$ cat config.mk
export PLATFORM = asap7
export DESIGN_NAME = muldiv_unit
export DESIGN_NICKNAME = d
export VERILOG_FILES = /design/src/rtl/muldiv_unit_pkg.sv /design/src/rtl/muldiv_unit_div.sv /design/src/rtl/muldiv_unit.sv
export SDC_FILE = /design/constraint.sdc
export NUM_CORES = 2
export LEC_CHECK = 0
export ABC_AREA = 1
export BUFFER_PORTS_ARGS = -buffer_cell BUFx2_ASAP7_75t_R
export CORE_MARGIN = 0.75
export CORE_UTILIZATION = 50
export CORNER = BC
export DETAILED_ROUTE_END_ITERATION = 8
export PLACE_DENSITY_LB_ADDON = 0.05
export SLEW_MARGIN = 0
export SYNTH_ARGS = -nofsm -noshare
export SYNTH_HDL_FRONTEND = slang
export SYNTH_SLANG_ARGS = --single-unit
$ cat constraint.sdc
# times in ps, capacitances in fF
create_clock -name clk_in -period 2720 [get_ports clk_in]
set_input_delay 0 -clock clk_in [delete_from_list [all_inputs] [get_ports clk_in]]
set_output_delay 0 -clock clk_in [all_outputs]
set_load 1 [all_outputs]
$ cat src/rtl/muldiv_unit_pkg.sv
// muldiv_unit_pkg
// Shared definitions for the RV32M multiply/divide unit: funct3 encodings,
// FSM state encoding and small decode helpers. ROB_WIDTH is the global
// define shared with the rest of the core; a default is supplied here so
// that the unit also builds on its own.
`ifndef ROB_WIDTH
`define ROB_WIDTH 4
`endif

package muldiv_unit_pkg;

  localparam logic [2:0] OP_MUL    = 3'b000;
  localparam logic [2:0] OP_MULH   = 3'b001;
  localparam logic [2:0] OP_MULHSU = 3'b010;
  localparam logic [2:0] OP_MULHU  = 3'b011;
  localparam logic [2:0] OP_DIV    = 3'b100;
  localparam logic [2:0] OP_DIVU   = 3'b101;
  localparam logic [2:0] OP_REM    = 3'b110;
  localparam logic [2:0] OP_REMU   = 3'b111;

  typedef enum logic [1:0] {
    ST_IDLE = 2'd0,
    ST_MUL  = 2'd1,
    ST_DIV  = 2'd2,
    ST_FIX  = 2'd3
  } state_e;

  // Remainder flavours return the remainder instead of the quotient.
  function automatic logic isRemOp(input logic [2:0] f);
    return (f == OP_REM) || (f == OP_REMU);
  endfunction

  // Signed divide flavours: operands are two's complement.
  function automatic logic isSignedDivOp(input logic [2:0] f);
    return (f == OP_DIV) || (f == OP_REM);
  endfunction

  // Quotient-producing divide flavours.
  function automatic logic isQuotOp(input logic [2:0] f);
    return (f == OP_DIV) || (f == OP_DIVU);
  endfunction

endpackage

$ cat src/rtl/muldiv_unit_div.sv
// div_iter
// Iterative restoring divider on unsigned magnitudes. The start cycle loads
// the operands and already performs the first iteration, so after start plus
// XLEN-1 enabled steps the quotient/remainder are final and done_o is high.
// done_o stays high (and the results stay put) until the next start.
// Ports:
//   clk_in, rst_in  clock, asynchronous active-high reset
//   start_i         load dividend/divisor and run iteration 1
//   step_i          run one more iteration (ignored once done)
//   dividend_i      dividend magnitude
//   divisor_i       divisor magnitude (never zero when started)
//   done_o          all XLEN iterations complete
//   quotient_o      unsigned quotient
//   remainder_o     unsigned remainder
module div_iter
  import muldiv_unit_pkg::*;
#(
  parameter int XLEN = 32
) (
  input  logic            clk_in,
  input  logic            rst_in,
  input  logic            start_i,
  input  logic            step_i,
  input  logic [XLEN-1:0] dividend_i,
  input  logic [XLEN-1:0] divisor_i,
  output logic            done_o,
  output logic [XLEN-1:0] quotient_o,
  output logic [XLEN-1:0] remainder_o
);

  localparam int CW = $clog2(XLEN) + 1;

  logic [XLEN-1:0] rem_q, rem_d;
  logic [XLEN-1:0] quo_q, quo_d;
  logic [XLEN-1:0] dvs_q, dvs_d;
  logic [CW-1:0]   cnt_q, cnt_d;
  logic [XLEN-1:0] curRem, curQuo;
  logic [XLEN:0]   shifted, trial;

  assign done_o      = (cnt_q == CW'(XLEN));
  assign quotient_o  = quo_q;
  assign remainder_o = rem_q;

  // The quotient register doubles as the dividend shift register: each
  // iteration shifts its MSB into the partial remainder and the new
  // quotient bit into its LSB. The partial remainder is always below the
  // divisor, so one extra bit is enough to detect a failed subtraction.
  always_comb begin
    curRem  = start_i ? '0 : rem_q;
    curQuo  = start_i ? dividend_i : quo_q;
    dvs_d   = start_i ? divisor_i : dvs_q;
    shifted = {curRem, curQuo[XLEN-1]};
    trial   = shifted - {1'b0, dvs_d};
    rem_d   = rem_q;
    quo_d   = quo_q;
    cnt_d   = cnt_q;
    if (start_i || (step_i && !done_o)) begin
      if (!trial[XLEN]) begin
        rem_d = trial[XLEN-1:0];
        quo_d = {curQuo[XLEN-2:0], 1'b1};
      end else begin
        rem_d = shifted[XLEN-1:0];
        quo_d = {curQuo[XLEN-2:0], 1'b0};
      end
      cnt_d = start_i ? CW'(1) : cnt_q + CW'(1);
    end
  end

  always_ff @(posedge clk_in or posedge rst_in) begin
    if (rst_in) begin
      rem_q <= '0;
      quo_q <= '0;
      dvs_q <= '0;
      cnt_q <= '0;
    end else begin
      rem_q <= rem_d;
      quo_q <= quo_d;
      dvs_q <= dvs_d;
      cnt_q <= cnt_d;
    end
  end

endmodule

$ cat src/rtl/muldiv_unit.sv
// muldiv_unit
// RV32M execution unit. One op at a time is accepted from the reservation
// station; multiplies complete MUL_STAGES edges after acceptance, divides
// and remainders go through div_iter and a sign-fix cycle, and the
// divide-by-zero / signed-overflow cases complete one edge after acceptance.
// Results leave as a single-cycle pulse on the ALU result-bus protocol.
// Ports:
//   clk_in, rst_in     clock, asynchronous active-high reset
//   rdy_in             global ready; low freezes everything
//   clear              misprediction flush (qualified by rdy_in)
//   issue_valid/ready  issue handshake (ready = unit idle)
//   lhs, rhs, op       operands and funct3
//   rob_dep            destination ROB tag
//   ready, rob_id, value  result pulse; tag/value are zero when ready is low
`ifndef ROB_WIDTH
`define ROB_WIDTH 4
`endif

module muldiv_unit
  import muldiv_unit_pkg::*;
#(
  parameter int XLEN       = 32,
  parameter int ROB_WIDTH  = `ROB_WIDTH,
  parameter int MUL_STAGES = 2
) (
  input  logic                 clk_in,
  input  logic                 rst_in,
  input  logic                 rdy_in,
  input  logic                 clear,
  input  logic                 issue_valid,
  output logic                 issue_ready,
  input  logic [XLEN-1:0]      lhs,
  input  logic [XLEN-1:0]      rhs,
  input  logic [2:0]           op,
  input  logic [ROB_WIDTH-1:0] rob_dep,
  output logic                 ready,
  output logic [ROB_WIDTH-1:0] rob_id,
  output logic [XLEN-1:0]      value
);

  localparam int MCW = (MUL_STAGES > 1) ? $clog2(MUL_STAGES) : 1;
  localparam logic [XLEN-1:0] INT_MIN = {1'b1, {(XLEN-1){1'b0}}};

  state_e                state_q;
  logic [ROB_WIDTH-1:0]  rob_q;
  logic [XLEN-1:0]       lhs_q, rhs_q, res_q;
  logic [1:0]            mulOp_q;
  logic [MCW-1:0]        mulCnt_q;
  logic                  divRem_q, negQ_q, negR_q;

  logic                  accept;
  logic                  lhsNeg, rhsNeg;
  logic [XLEN-1:0]       lhsMag, rhsMag;
  logic                  divZero, divOvf;
  logic [XLEN-1:0]       specialVal;
  logic                  divStart, divStep, divDone;
  logic [XLEN-1:0]       divQuo, divRemRaw, divResult;
  logic                  aSign, bSign;
  logic [2*XLEN-1:0]     aWide, bWide, prod;
  logic [XLEN-1:0]       mulResult;

  assign issue_ready = (state_q == ST_IDLE);
  assign accept      = rdy_in && !clear && issue_valid && issue_ready;

  // Issue-side decode: operand magnitudes for the divider and the results
  // of the two special cases, which bypass the divider entirely.
  always_comb begin
    lhsNeg  = isSignedDivOp(op) && lhs[XLEN-1];
    rhsNeg  = isSignedDivOp(op) && rhs[XLEN-1];
    lhsMag  = lhsNeg ? -lhs : lhs;
    rhsMag  = rhsNeg ? -rhs : rhs;
    divZero = (rhs == '0);
    divOvf  = isSignedDivOp(op) && (lhs == INT_MIN) && (rhs == '1);
    if (divZero) begin
      specialVal = isQuotOp(op) ? '1 : lhs;
    end else begin
      specialVal = isRemOp(op) ? '0 : lhs;
    end
  end

  assign divStart = accept && op[2] && !divZero && !divOvf;
  assign divStep  = rdy_in && !clear && (state_q == ST_DIV);

  div_iter #(.XLEN(XLEN)) uDiv (
    .clk_in      (clk_in),
    .rst_in      (rst_in),
    .start_i     (divStart),
    .step_i      (divStep),
    .dividend_i  (lhsMag),
    .divisor_i   (rhsMag),
    .done_o      (divDone),
    .quotient_o  (divQuo),
    .remainder_o (divRemRaw)
  );

  assign divResult = divRem_q ? (negR_q ? -divRemRaw : divRemRaw)
                              : (negQ_q ? -divQuo : divQuo);

  // Operands are extended by one bit (sign or zero per variant) and then
  // sign-extended to the full product width; the low 2*XLEN bits of that
  // product are exact for every variant.
  always_comb begin
    aSign     = (mulOp_q != OP_MULHU[1:0]) && lhs_q[XLEN-1];
    bSign     = (mulOp_q == OP_MULH[1:0]) && rhs_q[XLEN-1];
    aWide     = {{XLEN{aSign}}, lhs_q};
    bWide     = {{XLEN{bSign}}, rhs_q};
    prod      = aWide * bWide;
    mulResult = (mulOp_q == OP_MUL[1:0]) ? prod[XLEN-1:0] : prod[2*XLEN-1:XLEN];
  end

  // Control FSM with registered result outputs. Completion edges return to
  // IDLE so a new op can be accepted during the result pulse; clear wins
  // over completion and over acceptance.
  always_ff @(posedge clk_in or posedge rst_in) begin
    if (rst_in) begin
      state_q  <= ST_IDLE;
      ready    <= 1'b0;
      rob_id   <= '0;
      value    <= '0;
      rob_q    <= '0;
      lhs_q    <= '0;
      rhs_q    <= '0;
      res_q    <= '0;
      mulOp_q  <= '0;
      mulCnt_q <= '0;
      divRem_q <= 1'b0;
      negQ_q   <= 1'b0;
      negR_q   <= 1'b0;
    end else if (rdy_in) begin
      ready  <= 1'b0;
      rob_id <= '0;
      value  <= '0;
      if (clear) begin
        state_q <= ST_IDLE;
      end else begin
        case (state_q)
          ST_IDLE: begin
            if (issue_valid) begin
              rob_q <= rob_dep;
              if (!op[2]) begin
                mulOp_q  <= op[1:0];
                lhs_q    <= lhs;
                rhs_q    <= rhs;
                mulCnt_q <= MCW'(MUL_STAGES - 1);
                state_q  <= ST_MUL;
              end else if (divZero || divOvf) begin
                res_q   <= specialVal;
                state_q <= ST_FIX;
              end else begin
                divRem_q <= isRemOp(op);
                negQ_q   <= lhsNeg ^ rhsNeg;
                negR_q   <= lhsNeg;
                state_q  <= ST_DIV;
              end
            end
          end
          ST_MUL: begin
            if (mulCnt_q == '0) begin
              ready   <= 1'b1;
              rob_id  <= rob_q;
              value   <= mulResult;
              state_q <= ST_IDLE;
            end else begin
              mulCnt_q <= mulCnt_q - MCW'(1);
            end
          end
          ST_DIV: begin
            if (divDone) begin
              res_q   <= divResult;
              state_q <= ST_FIX;
            end
          end
          ST_FIX: begin
            ready   <= 1'b1;
            rob_id  <= rob_q;
            value   <= res_q;
            state_q <= ST_IDLE;
          end
          default: state_q <= ST_IDLE;
        endcase
      end
    end
  end

endmodule

# [After elaboration in Yosys (flattened, before gate mapping)]
# Index checks and enable logic that the tools add are counted.
[op_classes] reduce_logical=34 addsub=7 bitwise_logic=4 mul=1 n_eq_ne=20 mux=40
[ops] op="32-bit 2-to-1 mux" n=19
[ops] op="32-bit negator" n=4
[ops] op="32-bit one-hot mux with 2 select lines" n=2
[ops] op="32-bit == test (second input constant)" n=2
[ops] op="33-bit by 33-bit multiplier with 64-bit output" n=1
[ops] op="33-bit by 32-bit subtractor with 33-bit output" n=1
[ops] op="32-bit logical NOT" n=1
[ops] op="1-bit logical AND" n=14
[ops] op="3-bit == test (second input constant)" n=4
[ops] op="2-bit 2-to-1 mux" n=5
[ops] op="5-bit AND reduction" n=2
[ops] op="4-bit 2-to-1 mux" n=2
[ops] op="2-bit one-hot mux with 4 select lines" n=1
[ops] op="4-bit one-hot mux with 2 select lines" n=1
[ops] op="4-bit AND reduction" n=2
[ops] op="1-bit 2-to-1 mux" n=7
[ops] op="7-bit AND reduction" n=1
[ops] op="6-bit by 1-bit adder with 6-bit output (second input constant)" n=1
[ops] op="6-bit == test (second input constant)" n=1
[ops] op="6-bit 2-to-1 mux" n=1
[ops] op="2-bit by 1-bit inequality test with 1-bit output (second input constant)" n=3
[ops] op="2-bit inequality test (second input constant)" n=3
[ops] op="3-bit inequality test (second input constant)" n=2
[ops] op="6-bit AND reduction" n=1
[ops] op="other kinds (11)" n=25
[word_totals] out_inout_bits=38 register_bits=247 input_bits=76 elab_cells=123

# [Depth between registers and ports, before layout]
[logic_depth] ltp_word=10 mapped_depth=45 depth_no_buf=41

# [Hierarchy]
# Synthesis repeated with hierarchy kept, for this count alone.
[hier_totals] hier_cells=8011 hier_area_um2=844.430
[modules_own_cells] mod="muldiv_unit" area_per_inst_um2=718.648 cells_per_inst=6948 instances=1 seq_area_each_um2=54.967
[modules_own_cells] mod="div_iter" area_per_inst_um2=125.782 cells_per_inst=1063 instances=1 seq_area_each_um2=38.666

# [Worst setup path after synthesis]
# Ideal clock, no wire load.
[synth_path] path_type="reg2reg" from="reg lhs_q[1]" to="reg value[26]" path_slack_ps=1825.0 stages_incl_launch_ff=45 setup_time_ps=15.4 arrival_ps=879.5 t_required_ps=2704.6 synth_period_minus_slack_ps=895.0 path_cell_list="DFFASRHQNx1 BUFx2 BUFx2 BUFx2 BUFx2 NOR2x1 XOR2x2 AO32x1 FAx1 INVx1 FAx1 INVx1 XOR2x2 NAND2x1 XOR2x2 INVx1 NOR2x1 FAx1 [9 not listed] AND2x2 INVx1 AOI22x1 AO21x1 AO21x1 AO21x1 AO21x1 NAND2x1 AO21x1 OA21x2 INVx1 AO21x1 AOI21x1 OA21x2 XOR2x2 OAI21x1 AOI21x1 OAI21x1"
[synth_between] elab_chain_len=5
[synth_lines] item="from (decl)" line_no="muldiv_unit.sv:46" text="logic [XLEN-1:0] lhs_q, rhs_q, res_q;"
[synth_lines] item="from (signal assigned)" line_no="muldiv_unit.sv:142" text="lhs_q <= lhs;"
[synth_lines] item="33-bit by 33-bit multiplier with 64-bit output" line_no="muldiv_unit.sv:107" text="prod = aWide * bWide;"
[synth_lines] item="32-bit 2-to-1 mux" line_no="muldiv_unit.sv:108" text="mulResult = (mulOp_q == OP_MUL[1:0]) ? prod[XLEN-1:0] : prod[2*XLEN-1:XLEN];"
[synth_lines] item="32-bit 2-to-1 mux" line_no="muldiv_unit.sv:158" text="if (mulCnt_q == '0) begin"
[synth_lines] item="32-bit one-hot mux with 2 select lines" line_no="muldiv_unit.sv:136" text="case (state_q)"
[synth_lines] item="32-bit 2-to-1 mux" line_no="muldiv_unit.sv:133" text="if (clear) begin"
[synth_lines] item="to (signal assigned)" line_no="muldiv_unit.sv:161" text="value <= mulResult;"
[synth_lines] item="to (signal assigned)" line_no="muldiv_unit.sv:176" text="value <= res_q;"
[synth_lines] item="to (decl)" line_no="muldiv_unit.sv:38" text="output logic [XLEN-1:0] value"
# Every way passes these cells.
# A chain may end at the register's enable or synchronous reset.

# [Worst setup path after layout]
[layout_path] from="reg lhs_q[6]" to="reg value[18]"
# The elaborated chain is that of the path after synthesis.

==> metrics <==
status=complete, no violations; Rows=149; syn avg cell area=0.107 µm²; io pins=114; CP Capture Type=register; Clk Latency, worst-skew pair=73 ps; slowest stage delay, CP=109 ps; Worst Max-Slew Pin Slew=295 ps; ys async rst share=1.00; Mapped Cells=7596; Hold Path Class=in -> reg; Worst path slowest cell=DFFASRHQNx1; gr usage total=0.167; CP Max Fanout=18; max cap viols=0; element type at the critical path start=register; Post-CTS Setup Bufs=0; fin crit share=0.365; cell count after placement=8034; WP buf/inv=8; 1st-pass router iterations=5; fin crit period=992 ps; DRT antenna net count=0; die area=0.00175 mm²; DRT iter0 DRCs=1489; GRT overflow=0; yosys warns=1; count of final setup violators=0; Die Wd=41.9 µm; pins over their slew limit=0; Critical Path AT=1044 ps; Syn-to-layout area delta=4.75%; CTS Sinks=247; Final TNS setup=0 ps; skew final=10.8 ps; via count=61518; FILL cells=9849; CORE AREA=0.00162 mm²; Crit path max-delay family=compound AO/OA/AOI/OAI gates; Mapped Area=814 µm²; DP HPWL=18900 µm; area occupied by multi-input gates=593 µm²; Yosys reg bits=247; Crit path required time=2772 ps; post-synth cell types=48; vias in the first global route=57657; routability cong.=0.623; main flop type after synthesis=DFFASRHQNx1; RSZ-0062 raised after global routing=false; total CTS buffers=16; Worst-path clk slew=20 ps; Root Buffer=BUFx8; CTS H-tree lvls=1; n_diodes=0; vias per cell=7.34; sequential area share after synthesis=0.115; Slew HR=0.0782; Die Ht=41.9 µm; layout cell share with drive strength beyond 1=0.188; final non-filler cell total=8379; Crit path top cell by count=AO21x1; Reg area=93.6 µm²; WL final=24400 µm; largest net degree at the start of global routing=87; post-route setup slack=1728 ps; WS Path Type=reg -> reg; CTS Buffer Depth=3; PortBufs=113; first-pass GRT wire length=35500 µm; Fin. Hold Viols=0; Placement Setup Slack=1739 ps; NumNets Final=9127; fmax=1010 MHz; Initial Utilization=0.502; CTS tree=built; routed len/inst=2.91 µm; # DRC=0
[metal layers]
layer  part of all wire  wire [µm]  GRT usage  vias to the layer above
M1                    -          -          -                    20216
M6              0.00033          8          0                        0
M7                    0          0          0                        -
M3                 0.52      12800      0.366                     4468
M5                0.026        645     0.0259                        6
M4                 0.13       3080     0.0482                      380
M2                 0.32       7860      0.372                    36448
[what timing repair did]
action,4_1_cts,5_1_grt
hold buffers,320,1
endpoints found under the hold margin,226,1
resized for setup,0,0
[synthesized netlist by cell type, types with 2 or more instances]
library cell,n,area share
BUFx12f,3,0.00097
BUFx4f,2,0.00029
OR4x1,7,0.00088
AOI21x1,85,0.012
BUFx6f,3,0.00054
OAI21x1,190,0.027
BUFx3,7,0.00075
XNOR2x2,61,0.012
OR2x2,8,0.00086
OA211x2,11,0.0016
OR3x1,9,0.00097
NOR2x2,27,0.0048
NOR3x1,3,0.00059
XOR2x2,403,0.079
NAND3x2,6,0.0021
OA21x2,111,0.014
BUFx2,362,0.032
NAND2x2,5,0.00090
AND2x2,305,0.033
AND4x1,9,0.0011
DFFASRHQNx1,247,0.12
AO21x1,464,0.050
AOI22x1,29,0.0052
AO21x2,5,0.00063
AND3x1,156,0.017
INVx1,2256,0.12
MAJx2,11,0.0018
NOR3x2,3,0.0011
NAND2x1,252,0.027
INVx2,2,0.00014
NAND3x1,15,0.0030
AO221x1,21,0.0038
AO32x1,78,0.011
NOR2x1,1322,0.14
OAI22x1,24,0.0043
AO22x1,25,0.0040
AOI221x1,3,0.00075
FAx1,1051,0.26
BUFx5,2,0.00029
AND5x1,5,0.00072
[registers in the layout, indices dropped and copies added, names as in the netlist]
| signal | flops |
|---|---|
| divRem_q | 1 |
| lhs_q | 32 |
| mulCnt_q | 1 |
| mulOp_q | 2 |
| negQ_q | 1 |
| negR_q | 1 |
| ready | 1 |
| res_q | 32 |
| rhs_q | 32 |
| rob_id | 4 |
| rob_q | 4 |
| state_q | 2 |
| uDiv.cnt_q | 6 |
| uDiv.dvs_q | 32 |
| uDiv.quotient_o | 32 |
| uDiv.remainder_o | 32 |
| value | 32 |
[placed cells by master (no fill, tap or decap), types with 11 or more instances in the layout]
master / count
BUFx16f: 14
OA211x2: 11
AO221x1: 21
FAx1: 1051
AOI22x1: 29
NOR2x1: 1322
OAI21x1: 190
XNOR2x2: 61
BUFx3: 76
XOR2x2: 403
NOR2x2: 27
OAI22x1: 24
NAND2x1: 252
INVx1: 2254
DFFASRHQNx1: 247
BUFx2: 436
AND3x1: 155
AO32x1: 78
TIEHIx1: 247
AO21x1: 464
AO22x1: 25
MAJx2: 11
NAND3x1: 15
AOI21x1: 85
OA21x2: 111
AND2x2: 305
[worst min-delay path, stage by stage]
cell and delay (ps):
BUFx2 11, BUFx2 15, INVx1 18, XOR2x2 21
NOR2x1 7, AO221x1 15
[stage by stage]
step	hold slack, ps	area, µm²	util
after floorplan	2.92	825	-
after global placement	15.3	823	0.507
after detailed placement	15.7	823	0.507
after CTS	0.161	853	0.525
after global routing	0.227	853	0.526
final	2.91	853	0.526
[path summary, 6_finish.rpt]
check / slack [ps] / startpoint / cells past startpoint / end
min in group asynchronous: 6 / rst_in / 7 / uDiv.remainder_o[24]$_DFFE_PP0P_
worst max-delay path: 1728 / lhs_q[6]$_DFFE_PP0P_ / 40 / value[18]$_DFFE_PP0P_
max in group asynchronous: 2557 / rst_in / 8 / value[3]$_DFFE_PP0P_
worst max register to register: 1728 / lhs_q[6]$_DFFE_PP0P_ / 40 / value[18]$_DFFE_PP0P_
worst min-delay path: 3 / lhs[27] / 6 / uDiv.quotient_o[28]$_DFFE_PP0P_
worst min register to register: 39 / res_q[28]$_DFFE_PP0P_ / 1 / res_q[28]$_DFFE_PP0P_
[cells by family (layout without fill, tap and decap cells)]
| family | count (synthesis) | in the layout | synth area share |
|---|---|---|---|
| other cells | 1 | 247 | 0.0000537 |
| simple gates | 2134 | 2134 | 0.236 |
| xor+xnor | 465 | 465 | 0.0916 |
| compound gates | 1049 | 1049 | 0.135 |
| flops | 247 | 247 | 0.115 |
| buf+inv | 2638 | 2802 | 0.157 |
| fa+ha+maj | 1062 | 1062 | 0.265 |
[cell type report]
class,count,area share
Clock buffer,21,0.00646
Clock inverter,3,0.000615
Inverter,2258,0.116
Multi-Input combinational cell,4710,0.695
Sequential cell,247,0.110
Tap cell,373,0.0128
Tie cell,247,0.0127
Timing Repair Buffer,520,0.0466
Power is not shown: default switching activity piles up to over one toggle a cycle in this logic, so the estimate is an artifact.
